$ cat src/rtl/gate_model_test_sequencer_pkg.sv
// Shared types and step functions for the gate-model test sequencer:
// FSM state encoding, LFSR/MISR tap constants and their next-state functions.
package gate_seq_pkg;

    typedef enum logic [2:0] {
        IDLE    = 3'd0,
        LOAD    = 3'd1,
        APPLY   = 3'd2,
        SETTLE  = 3'd3,
        CAPTURE = 3'd4,
        DONE    = 3'd5
    } state_t;

    // Fibonacci LFSR taps at bits 23, 22, 21, 16
    localparam logic [23:0] LFSR_TAP = 24'hE10000;
    // MISR feedback taps at bits 15, 14, 12, 3
    localparam logic [15:0] MISR_TAP = 16'hD008;

    function automatic logic [23:0] lfsr_step(input logic [23:0] l);
        return {l[22:0], ^(l & LFSR_TAP)};
    endfunction

    function automatic logic [15:0] misr_step(input logic [15:0] m, input logic [15:0] d);
        return {m[14:0], ^(m & MISR_TAP)} ^ d;
    endfunction

endpackage

$ cat src/rtl/gate_model_test_sequencer_sig_misr.sv
// Multiple-input signature register: compresses one response word per enabled
// cycle into a running signature. clr has priority over en.
module sig_misr
    import gate_seq_pkg::*;
#(
    parameter int SIG_W = 16
) (
    input  logic             clk,
    input  logic             rst_n,
    input  logic             clr,
    input  logic             en,
    input  logic [SIG_W-1:0] data,
    output logic [SIG_W-1:0] misr
);

    logic [SIG_W-1:0] misr_r;

    // Signature register: clear, fold one word, or hold
    always_ff @(posedge clk or negedge rst_n) begin
        if (!rst_n) begin
            misr_r <= {SIG_W{1'b0}};
        end else if (clr) begin
            misr_r <= {SIG_W{1'b0}};
        end else if (en) begin
            misr_r <= misr_step(misr_r, data);
        end else begin
            misr_r <= misr_r;
        end
    end

    assign misr = misr_r;

endmodule

$ cat src/rtl/gate_model_test_sequencer.sv
// Gate-model test sequencer: drives LFSR vectors into a combinational gate
// model, waits SETTLE_CYC cycles, folds each response into a MISR and reports
// the final signature. Optional macro GOLDEN_CMP_EN adds expected_sig/pass.
module gate_model_test_sequencer
    import gate_seq_pkg::*;
#(
    parameter int IN_W       = 24,
    parameter int OUT_W      = 10,
    parameter int SIG_W      = 16,
    parameter int CNT_W      = 16,
    parameter int SETTLE_CYC = 2
) (
    input  logic             clk,
    input  logic             rst_n,
    input  logic             start,
    input  logic             abort,
    input  logic [IN_W-1:0]  seed,
    input  logic [CNT_W-1:0] num_vectors,
`ifdef GOLDEN_CMP_EN
    input  logic [SIG_W-1:0] expected_sig,
    output logic             pass,
`endif
    output logic [IN_W-1:0]  dut_in,
    input  logic [OUT_W-1:0] dut_out,
    output logic             busy,
    output logic             done,
    output logic [CNT_W-1:0] vec_count,
    output logic [SIG_W-1:0] signature
);

    localparam int              TW        = $clog2(SETTLE_CYC + 1);
    localparam logic [TW-1:0]   SETTLE_LD = TW'(SETTLE_CYC - 1);
    localparam logic [TW-1:0]   TMR_ONE   = TW'(1'b1);
    localparam logic [CNT_W-1:0] CNT_ONE  = CNT_W'(1'b1);
    localparam logic [IN_W-1:0] LFSR_ONE  = IN_W'(1'b1);

    state_t           state_r;
    state_t           state_s;
    logic [IN_W-1:0]  seed_r;
    logic [CNT_W-1:0] num_r;
    logic [IN_W-1:0]  lfsr_r;
    logic [TW-1:0]    timer_r;
    logic [IN_W-1:0]  dut_in_r;
    logic             busy_r;
    logic             done_r;
    logic [CNT_W-1:0] vec_count_r;
    logic [SIG_W-1:0] signature_r;
    logic [SIG_W-1:0] misr_s;
    logic             misr_clr_s;
    logic             misr_en_s;
`ifdef GOLDEN_CMP_EN
    logic [SIG_W-1:0] exp_r;
    logic             pass_r;
`endif

    assign misr_clr_s = (state_r == LOAD) && !abort;
    assign misr_en_s  = (state_r == CAPTURE) && !abort;

    sig_misr #(.SIG_W(SIG_W)) u_misr (
        .clk   (clk),
        .rst_n (rst_n),
        .clr   (misr_clr_s),
        .en    (misr_en_s),
        .data  ({{(SIG_W-OUT_W){1'b0}}, dut_out}),
        .misr  (misr_s)
    );

    // FSM state register
    always_ff @(posedge clk or negedge rst_n) begin
        if (!rst_n) begin
            state_r <= IDLE;
        end else begin
            state_r <= state_s;
        end
    end

    // Next-state logic; abort returns to IDLE from any busy state
    always_comb begin
        state_s = state_r;
        case (state_r)
            IDLE:    state_s = start ? LOAD : IDLE;
            LOAD:    state_s = abort ? IDLE : ((num_r == {CNT_W{1'b0}}) ? DONE : APPLY);
            APPLY:   state_s = abort ? IDLE : SETTLE;
            SETTLE:  state_s = abort ? IDLE : ((timer_r == {TW{1'b0}}) ? CAPTURE : SETTLE);
            CAPTURE: state_s = abort ? IDLE : ((vec_count_r == (num_r - CNT_ONE)) ? DONE : APPLY);
            DONE:    state_s = IDLE;
            default: state_s = IDLE;
        endcase
    end

    // Datapath and registered outputs, updated per state
    always_ff @(posedge clk or negedge rst_n) begin
        if (!rst_n) begin
            seed_r      <= {IN_W{1'b0}};
            num_r       <= {CNT_W{1'b0}};
            lfsr_r      <= {IN_W{1'b0}};
            timer_r     <= {TW{1'b0}};
            dut_in_r    <= {IN_W{1'b0}};
            busy_r      <= 1'b0;
            done_r      <= 1'b0;
            vec_count_r <= {CNT_W{1'b0}};
            signature_r <= {SIG_W{1'b0}};
`ifdef GOLDEN_CMP_EN
            exp_r       <= {SIG_W{1'b0}};
            pass_r      <= 1'b0;
`endif
        end else begin
            busy_r <= (state_s != IDLE);
            done_r <= 1'b0;
            case (state_r)
                IDLE: begin
                    if (start) begin
                        seed_r <= seed;
                        num_r  <= num_vectors;
`ifdef GOLDEN_CMP_EN
                        exp_r  <= expected_sig;
`endif
                    end
                end
                LOAD: begin
                    if (!abort) begin
                        // an all-zero seed would lock the LFSR, so substitute 1
                        lfsr_r      <= (seed_r == {IN_W{1'b0}}) ? LFSR_ONE : seed_r;
                        vec_count_r <= {CNT_W{1'b0}};
`ifdef GOLDEN_CMP_EN
                        pass_r      <= 1'b0;
`endif
                    end
                end
                APPLY: begin
                    if (!abort) begin
                        dut_in_r <= lfsr_r;
                        timer_r  <= SETTLE_LD;
                    end
                end
                SETTLE: begin
                    if (!abort && (timer_r != {TW{1'b0}})) begin
                        timer_r <= timer_r - TMR_ONE;
                    end
                end
                CAPTURE: begin
                    if (!abort) begin
                        lfsr_r      <= lfsr_step(lfsr_r);
                        vec_count_r <= vec_count_r + CNT_ONE;
                    end
                end
                DONE: begin
                    if (!abort) begin
                        done_r      <= 1'b1;
                        signature_r <= misr_s;
`ifdef GOLDEN_CMP_EN
                        pass_r      <= (misr_s == exp_r);
`endif
                    end
                end
                default: begin
                    done_r <= 1'b0;
                end
            endcase
`ifdef GOLDEN_CMP_EN
            if (abort && (state_r != IDLE)) begin
                pass_r <= 1'b0;
            end
`endif
        end
    end

    assign dut_in    = dut_in_r;
    assign busy      = busy_r;
    assign done      = done_r;
    assign vec_count = vec_count_r;
    assign signature = signature_r;
`ifdef GOLDEN_CMP_EN
    assign pass      = pass_r;
`endif

endmodule

$ cat config.mk
export PLATFORM = asap7
export DESIGN_NAME = gate_model_test_sequencer
export DESIGN_NICKNAME = d
export VERILOG_FILES = /design/src/rtl/gate_model_test_sequencer_pkg.sv /design/src/rtl/gate_model_test_sequencer_sig_misr.sv /design/src/rtl/gate_model_test_sequencer.sv
export SDC_FILE = /design/constraint.sdc
export NUM_CORES = 1
export LEC_CHECK = 0
export ABC_CLOCK_PERIOD_IN_PS = 350
export BUFFER_PORTS_ARGS = -buffer_cell BUFx2_ASAP7_75t_R
export CORE_AREA = 1 1 11.7 19.9
export CORNER = TC
export DETAILED_ROUTE_END_ITERATION = 8
export DIE_AREA = 0 0 12.7 20.9
export GPL_TIMING_DRIVEN = 0
export MAX_ROUTING_LAYER = M5
export PLACE_DENSITY = 0.78
export SYNTH_ARGS = -nofsm -noshare
export SYNTH_HDL_FRONTEND = slang
export SYNTH_SLANG_ARGS = --single-unit
$ cat constraint.sdc
# times in ps, capacitances in fF
create_clock -name clk -period 350 [get_ports clk]
set_clock_uncertainty 20 [all_clocks]
set_input_delay 70 -clock clk [delete_from_list [all_inputs] [get_ports clk]]
set_output_delay 70 -clock clk [all_outputs]
set_load 2 [all_outputs]
==> results of run 1 <==
==> final timing paths <==
kind | start | to | depth (start not counted)
max reg2reg | num_r[10] | state_r[2] | 6
max | num_r[10] | state_r[2] | 6
min | num_vectors[9] | num_r[9] | 3
max in group asynchronous | rst_n | seed_r[7] | 4
min reg2reg | u_misr.misr[9] | u_misr.misr[10] | 1
min in group asynchronous | rst_n | signature[15] | 3
==> worst reg2reg max path: stages, from the launching register on <==
cell         delay, ps
DFFASRHQNx1         85
AND4x1              51
AND4x2              47
XNOR2x2             27
OA21x2              23
AND5x2              47
AO21x2              27
==> where the power goes <==
part           total, mW  switching, mW  internal, mW  leakage, nW
Combinational      0.876          0.435         0.441         68.3
Clock              0.452          0.192         0.260         7.04
Sequential         0.856          0.171         0.684         23.3
==> cells in the mapped netlist (2+ instances only) <==
cell	instances	area, sq um
AND2x2	6	0.525
AND3x1	37	3.24
AND4x1	15	1.53
AND5x1	7	0.816
AO21x1	51	4.46
AO21x2	2	0.204
AOI21x1	29	3.38
BUFx2	42	3.06
DFFASRHQNx1	143	54.2
INVx1	67	2.93
NAND2x1	28	2.45
NOR2x1	48	4.20
OA211x2	8	0.933
OA21x2	21	2.14
OA22x2	23	3.35
OAI21x1	47	5.48
OR2x2	5	0.437
OR3x1	26	2.27
OR4x1	4	0.408
OR5x1	2	0.233
XNOR2x2	18	2.89
XOR2x2	19	3.05
==> timing repair <==
| item | in CTS | in global routing |
|---|---|---|
| pin swaps | 1 | 0 |
| endpoints found under the setup margin | 4 | 3 |
| gates resized for setup | 1 | 2 |
| hold endpoints to repair | 90 | 36 |
| setup buffers | 18 | 1 |
| cloned | 0 | 0 |
| hold buffers | 55 | 36 |
==> through the flow <==
step	std cells	setup WS, ps	area, sq um	hold slack (ps)
finish	1194	2.95	137	3.38
global route	1194	-1.44	137	-0.131
CTS	1157	0.979	134	0.00298
detailed placement	1052	-19.9	123	38.2
global placement	1050	-19.6	122	37.9
floorplan	801	4.03	110	28.8
==> final cells by class <==
cell class              count  area (sq um)  share of cell area, %
repair buffers            223          17.3                   12.7
tie cells                 143          6.25                   4.58
clock inverters             8         0.642                  0.469
multi-input cells         405          43.8                   32.0
inverters                  67          2.93                   2.14
plain buffers              43          3.22                   2.36
clock buffers              24          4.34                   3.18
flip-flops and latches    143          54.2                   39.7
well taps                 138          4.02                   2.94
==> flip-flops by register name (all words and copies together) (netlist names), 3 cells and up <==
| signal | cells |
|---|---|
| u_misr.misr | 16 |
| seed_r | 24 |
| state_r | 3 |
| vec_count | 16 |
| num_r | 16 |
| dut_in | 24 |
| lfsr_r | 24 |
| signature | 16 |
==> cell families (layout without fill, tap and decap cells) <==
logic type,Yosys count,after routing,synth area share [%]
AOI/OAI and AO/OA,186,186,20.0
xor gates and xnor gates,37,37,5.71
buffers and inverters,110,365,5.90
DFF,143,143,52.1
other,1,143,0.0421
and+or+nand+nor,182,182,16.2
==> routing by layer <==
layer  up-vias  global-route usage (%)  part of all wire, %
M7           -                       -                    0
M6           0                       -                    0
M5           0                    3.15                  3.2
M4          68                    2.68                  7.6
M3         388                    23.5                   58
M2        4235                    20.7                   32
M1        2862                       -                    -
==> run metrics, run 1 <==
Num CTS Buffers 17; Iter 0 DRT Violations 117; Port Buffers 111; io pins 112; routability cong. 0.598; Worst path slowest cell DFFASRHQNx1; Core ar. between 150 and 200 sq um; first-pass GRT wire length around 3500 um; fin crit period 347 ps; Post-Syn Instances roughly 660; n_diodes 0; Buf+Inv Stages, Crit Path 0; mean area per synthesized cell 0.158 sq um; sequential fraction of the synthesis area 52.1%; HPWL Detailed 1630 um; Vias per Instance 6.33; TritonRoute pass-1 iters 4; M4 WL 173 um; Initial Util roughly 52%; Lkg Pwr 98.7 nW; Worst setup SP type flop; final worst-path cycle share between 90 and 100%; commonest non-fill, non-tap cell in the layout BUFx2; final hold violations 0; Power Density 16000 mW/mm^2; Yosys reg bits 143; Overall Power 2.18 mW; CP arrival 392 ps; M3 wire len 1310 um; via count 7553; Crit. End Element flop; WL/cell approximately 1.9 um; crit-path cells AND4x1, AND4x2, XNOR2x2, OA21x2, AND5x2, AO21x2; Synth Flop Type DFFASRHQNx1; final-stage net count 1097; CTS tree done; row cnt 69; Remaining DRCs 0; final setup vio count 0; layout cell share with drive strength beyond 1 roughly 38%; DRT antenna net count 0; Die Span Y about 21 um; CP max FO 6; kind of cell adding the most delay to the critical path simple AND/OR/NAND/NOR gates; FF-to-FF setup slack 3 ps; CTS H-tree lvls 4; Slew headroom 66.0%; commonest cells after routing, fill and taps aside 245 x BUFx2, 143 x DFFASRHQNx1, 143 x TIEHIx1, 67 x INVx1, 51 x AO21x1; max frequency a little under 3000 MHz; max-slew violations 0; status complete, no violations; Req. time, crit path about 400 ps; GRT Util Overall 13.5%; CTS clk-pin slew, worst paths 15 ps; root buffer cell BUFx4; Async SR Flop Fraction 100%; GR Overflow Total 0; Worst Hold Class in -> reg; Ys Warns 1; Core Util, Final 69.0%; setup TNS 0 ps; Layout area overhead 31.5%; VDD IR max 6440 uV; crit path kind reg -> reg; fillers between 1000 and 1500; max_cap viols 0; mapped cell area between 100 and 150 sq um; worst-margin pin slew 109 ps; Distinct cells, synth 33; largest net degree at the start of global routing 59; vias in the first global route 7165; total wire length between 2000 and 2500 um; CP max stage delay between 80 and 90 ps; Die Width approximately 13 um; maximum root-to-sink buffer count 2; Worst-Skew Late Latency 85 ps; die area about 270 sq um; CTS Sinks 143; M2 wire length 716 um
No activity file was read; power rests on OpenSTA's default activity.
==> run 2, diff against run 1 <==
--- a/config.mk
+++ b/config.mk
@@ -5,15 +5,15 @@
 export SDC_FILE = /design/constraint.sdc
 export NUM_CORES = 1
 export LEC_CHECK = 0
-export ABC_CLOCK_PERIOD_IN_PS = 350
+export ABC_CLOCK_PERIOD_IN_PS = 410
 export BUFFER_PORTS_ARGS = -buffer_cell BUFx2_ASAP7_75t_R
-export CORE_AREA = 1 1 11.7 19.9
+export CORE_AREA = 1 1 10.9 18.3
 export CORNER = TC
 export DETAILED_ROUTE_END_ITERATION = 8
-export DIE_AREA = 0 0 12.7 20.9
+export DIE_AREA = 0 0 11.9 19.3
 export GPL_TIMING_DRIVEN = 0
 export MAX_ROUTING_LAYER = M5
-export PLACE_DENSITY = 0.78
+export PLACE_DENSITY = 0.86
 export SYNTH_ARGS = -nofsm -noshare
 export SYNTH_HDL_FRONTEND = slang
 export SYNTH_SLANG_ARGS = --single-unit
==> constraint.sdc (replaced) <==
# times in ps, capacitances in fF
create_clock -name clk -period 410 [get_ports clk]
set_clock_uncertainty 20 [all_clocks]
set_input_delay 82 -clock clk [delete_from_list [all_inputs] [get_ports clk]]
set_output_delay 82 -clock clk [all_outputs]
set_load 2 [all_outputs]
==> run metrics, run 2 (synthesis results as in run 1) <==
GR Overflow Total 0 (unchanged); setup repair bufs after CTS 0 (-18); routability cong. 0.594 (-0.57%); vias in the first global route 7122 (-0.60%); max frequency 2670 MHz (-7.3%); layout cell share with drive strength beyond 1 34.0% (-4.4 points); Worst setup SP type flop; final instance area 131 sq um (-3.8%); GR Layer Usage M4 2.89% (+0.21 points); crit path kind reg -> reg; io pins 112 (unchanged); Port Buffers 111 (unchanged); largest net degree at the start of global routing 43 (-27%); final setup vio count 0 (unchanged); Core ar. 167 sq um (-16%); CTS Sinks 143 (unchanged); Lkg Pwr 93.0 nW (-5.8%); CP arrival 419 ps (+27 ps); CP max FO 10 (+4); fin worst setup slack 35.5 ps (+32.6 ps); CTS tree done; final hold violations 0 (unchanged); DP Cell Count 1041 (-1.0%); fin cells 1114 (-6.7%); CTS H-tree lvls 4 (unchanged); commonest cells after routing, fill and taps aside 194 x BUFx2, 143 x DFFASRHQNx1, 143 x TIEHIx1, 67 x INVx1, 51 x AO21x1; pre-CTS WS 43.3 ps (+63.2 ps); Die Span Y 19.3 um (-7.7%); worst-margin pin slew 89.2 ps (-19.7 ps); setup TNS 0 ps (unchanged); Crit. End Element flop; maximum root-to-sink buffer count 2 (unchanged); Initial Util 62.2% (+9.7 points); status complete, no violations; M3 Use GR 27.8% (+4.4 points); Slew headroom 72.1% (+6.2 points); Placed Area 123 sq um (about the same); TritonRoute pass-1 iters 4 (unchanged); Iter 0 DRT Violations 190 (+62%); CTS clk-pin slew, worst paths 17 ps (about the same); GR Util M2 23.4% (+2.7 points); final worst-path cycle share 91.3% (-7.8 points); WL/cell 1.95 um (+2.7%); Worst-Skew Late Latency 84 ps (about the same); max-slew violations 0 (unchanged); via count 7256 (-3.9%); gr busiest metal M3; fillers 768 (-26%); Layout area overhead 26.5%; post-CTS resize count 0 (-1); Worst Hold Class in -> reg; Num CTS Buffers 17 (unchanged); fin crit period 374 ps (+27.4 ps); die area 230 sq um (-13%); root buffer cell BUFx4; Die Width 11.9 um (-6.3%); RSZ-0062 raised after global routing no; Req. time, crit path 454 ps (+59 ps); Remaining DRCs 0 (unchanged); commonest non-fill, non-tap cell in the layout BUFx2; Vias per Instance 6.51 (+3.0%); Post-CTS Hold Buffers 41 (-25%); final-stage net count 1030 (-6.1%); row cnt 63 (-8.7%); max_cap viols 0 (unchanged); DRT antenna net count 0 (unchanged); Power Density 14000 mW/mm^2 (-12%); VDD IR max 8630 uV (+34%); GRT Util Overall 15.6% (+2.2 points); HPWL Detailed 1630 um (-0.11%); first-pass GRT wire length 3490 um (-0.99%); n_diodes 0 (unchanged); total wire length 2170 um (-4.2%)
run 2: layout make-up:
| cell class | instances | area [sq um] | share of cell area [%] |
|---|---|---|---|
| clock buffers | 21 | 4.16 | 3.16 |
| clock inverters | 10 | 1.12 | 0.854 |
| multi-input cells | 405 | 43.6 | 33.1 |
| flip-flops and latches | 143 | 54.2 | 41.2 |
| tie cells | 143 | 6.25 | 4.76 |
| well taps | 126 | 3.67 | 2.79 |
| repair buffers | 156 | 12.4 | 9.41 |
| plain buffers | 43 | 3.21 | 2.44 |
| inverters | 67 | 2.93 | 2.23 |
run 2: where the power goes:
part           leakage [nW]  total, mW  switching (mW)  internal, mW
Clock                  7.28      0.394           0.172         0.221
Sequential             23.3      0.751           0.167         0.584
Combinational          62.4      0.700           0.347         0.352
run 2: worst paths after layout:
kind | from | depth (start not counted) | slack [ps] | endpoint
max in group asynchronous | rst_n | 6 | 193 | seed_r[6]
worst min register to register | dut_in[21] | 1 | 38 | dut_in[21]
worst min-delay path | dut_out[6] | 3 | 9 | u_misr.misr[6]
worst max-delay path | num_r[1] | 7 | 36 | state_r[2]
min in group asynchronous | rst_n | 3 | 16 | signature[1]
worst max register to register | num_r[1] | 7 | 36 | state_r[2]
run 2: critical path, cell delays in order, from the launching register on:
cell,delay (ps)
DFFASRHQNx1,82
AND5x2,49
BUFx6f,24
AND4x1,45
XNOR2x2,29
OA21x2,21
AND5x1,52
AO21x2,29
run 2: metal layers:
layer / vias to the layer above / part of all wire (%) / routed length, um
M5: 0 / 4.3 / 93
M2: 3994 / 30 / 642
M1: 2727 / - / -
M6: 0 / 0 / 0
M7: - / 0 / 0
M3: 445 / 58 / 1250
M4: 90 / 8.4 / 183
run 2: stage by stage:
stage | utilization [%] | hold slack, ps | power, mW
6_report | 78.7 | 9.49 | 1.84
5_1_grt | 78.7 | 5.56 | 1.90
4_1_cts | 78.6 | 1.01 | 1.84
3_5_place_dp | 73.7 | 38.1 | 1.44
3_3_place_gp | 72.9 | 37.7 | 1.43
2_1_floorplan | - | 36.1 | 1.27
==> run 3, diff against run 2 <==
--- a/config.mk
+++ b/config.mk
@@ -7,13 +7,12 @@
 export LEC_CHECK = 0
 export ABC_CLOCK_PERIOD_IN_PS = 410
 export BUFFER_PORTS_ARGS = -buffer_cell BUFx2_ASAP7_75t_R
-export CORE_AREA = 1 1 10.9 18.3
+export CORE_AREA = 2 2 15 24.8
 export CORNER = TC
 export DETAILED_ROUTE_END_ITERATION = 8
-export DIE_AREA = 0 0 11.9 19.3
+export DIE_AREA = 0 0 17 26.8
 export GPL_TIMING_DRIVEN = 0
 export MAX_ROUTING_LAYER = M5
-export PLACE_DENSITY = 0.86
 export SYNTH_ARGS = -nofsm -noshare
 export SYNTH_HDL_FRONTEND = slang
 export SYNTH_SLANG_ARGS = --single-unit
==> run metrics, run 3 (synthesis results as in run 1) <==
DRT antenna net count 0 (unchanged); final hold violations 0 (unchanged); setup TNS 0 ps (unchanged); Power Density 14700 mW/mm^2 (+5.2%); layout cell share with drive strength beyond 1 33.6% (-0.40 points); io pins 112 (unchanged); GR Overflow Total 0 (unchanged); CP max stage delay 82 ps (about the same); final worst-path cycle share 92.8% (+1.5 points); first-pass GRT wire length 3770 um (+8.2%); post-CTS resize count 0 (unchanged); commonest cells after routing, fill and taps aside 191 x BUFx2, 143 x DFFASRHQNx1, 143 x TIEHIx1, 67 x INVx1, 51 x AO21x1; Vias per Instance 6.22 (-4.4%); Iter 0 DRT Violations 153 (-19%); M4 WL 219 um (+20%); reg2reg start num_r[1]; Num CTS Buffers 17 (unchanged); n_diodes 0 (unchanged); Overall Power 1.97 mW (+6.9%); Core Util, Final 46.2% (-32 points); CTS tree done; RSZ-0062 raised after global routing no; fin cells 1148 (+3.1%); Crit. End Element flop; fin crit period 380 ps (+5.96 ps); HPWL Detailed 1910 um (+17%); final instance area 134 sq um (+1.7%); Slew headroom 62.5% (-9.6 points); Placed Area 124 sq um (+0.69%); Core ar. 289 sq um (+73%); fillers 1516 (+97%); crit-path cells AND5x2, BUFx6f, AND4x1, XNOR2x2, OA21x2, AND5x1, AO21x2; Req. time, crit path 447 ps (-7 ps); max_cap viols 0 (unchanged); Worst setup SP type flop; M3 wire len 1290 um (+3.3%); worst-margin pin slew 120 ps (+30.6 ps); maximum root-to-sink buffer count 2 (unchanged); Layout area overhead 28.6%; die area 456 sq um (+98%); max frequency 2630 MHz (-1.6%); Worst path slowest cell DFFASRHQNx1; Critical Path Source num_r[1]; Worst-Skew Late Latency 81 ps (-3 ps); GRT Util Overall 8.69% (-7.0 points); hold_sp num_vectors[11]; CTS clk-pin slew, worst paths 12 ps (-4 ps); total wire length 2490 um (+15%); final setup vio count 0 (unchanged); VDD IR max 4150 uV (-52%); Remaining DRCs 0 (unchanged); largest net degree at the start of global routing 58 (+35%); CTS H-tree lvls 4 (unchanged); WL/cell 2.17 um (+11%); TritonRoute pass-1 iters 4 (unchanged); worst hold slack 4.58 ps (-4.91 ps); status complete, no violations; Initial Util 35.9% (-26 points); DP Cell Count 1080 (+3.7%); routability cong. 0.605 (+1.8%); max-slew violations 0 (unchanged); via count 7146 (-1.5%); crit path kind reg -> reg; row cnt 83 (+32%); pre-CTS WS 38.4 ps (-4.94 ps); fin worst setup slack 29.6 ps (-5.96 ps); Die Width 17 um (+43%); CP arrival 417 ps (about the same); Die Span Y 26.8 um (+39%); CP max FO 10 (unchanged); M2 wire length 899 um (+40%); vias in the first global route 6777 (-4.8%); commonest non-fill, non-tap cell in the layout BUFx2; Worst Hold Class in -> reg; Port Buffers 111 (unchanged); final-stage net count 1023 (-0.68%); Lkg Pwr 95.4 nW (+2.6%); CTS Sinks 143 (unchanged); root buffer cell BUFx8
[run 3: cell types whose count changed in the layout (fill, tap and decap cells not counted), sizes merged]
cell,before,now
CKINVDC,1,0
BUF,220,217
INV,76,74
[run 3: worst paths after layout]
path                                end  slack [ps]  depth (start not counted)
max in group asynchronous  vec_count[5]         247                          3
max reg2reg                  state_r[0]          30                          7
max                          state_r[0]          30                          7
min reg2reg                  dut_in[14]          38                          1
min in group asynchronous    dut_in[14]          14                          2
min                           num_r[11]           5                          2
[run 3: metal layers]
metal	up-vias	global-route usage [%]	share of wire, %
M7	-	-	0
M6	0	-	0
M5	0	2.09	3.0
M4	58	3.07	8.8
M3	299	14.0	52
M2	4075	13.4	36
M1	2714	-	-
[run 3: worst max-delay path, delay by kind of cell (launching register included)]
kind / cells / cell delay [ps]
and+or+nand+nor: 3 / 146
DFF: 1 / 82
AOI/OAI and AO/OA: 2 / 50
xor gates and xnor gates: 1 / 29
buffers and inverters: 1 / 24
[run 3: final cells by class]
class                      instances  area, sq um  area share, %
tap                              166         4.84           3.62
clock inverter                     7        0.598          0.447
tie                              143         6.25           4.68
sequential                       143         54.2           40.5
inverter                          67         2.93           2.19
timing repair buffer             149         11.6           8.69
multi-input combinational        405         43.6           32.6
buffer                            43         3.21           2.40
clock buffer                      25         6.46           4.83
[run 3: what timing repair did]
| action | CTS | global route |
|---|---|---|
| endpoints found under the hold margin | 37 | 5 |
| setup buffers | 0 | 0 |
| hold buffers | 31 | 5 |
| setup endpoints to repair | 0 | 0 |
[run 3: where the power goes]
part           switching (mW)  internal [mW]  total [mW]  leakage, nW
registers               0.165          0.586       0.750         23.3
logic                   0.347          0.351       0.699         61.4
clock network           0.188          0.334       0.523         10.6
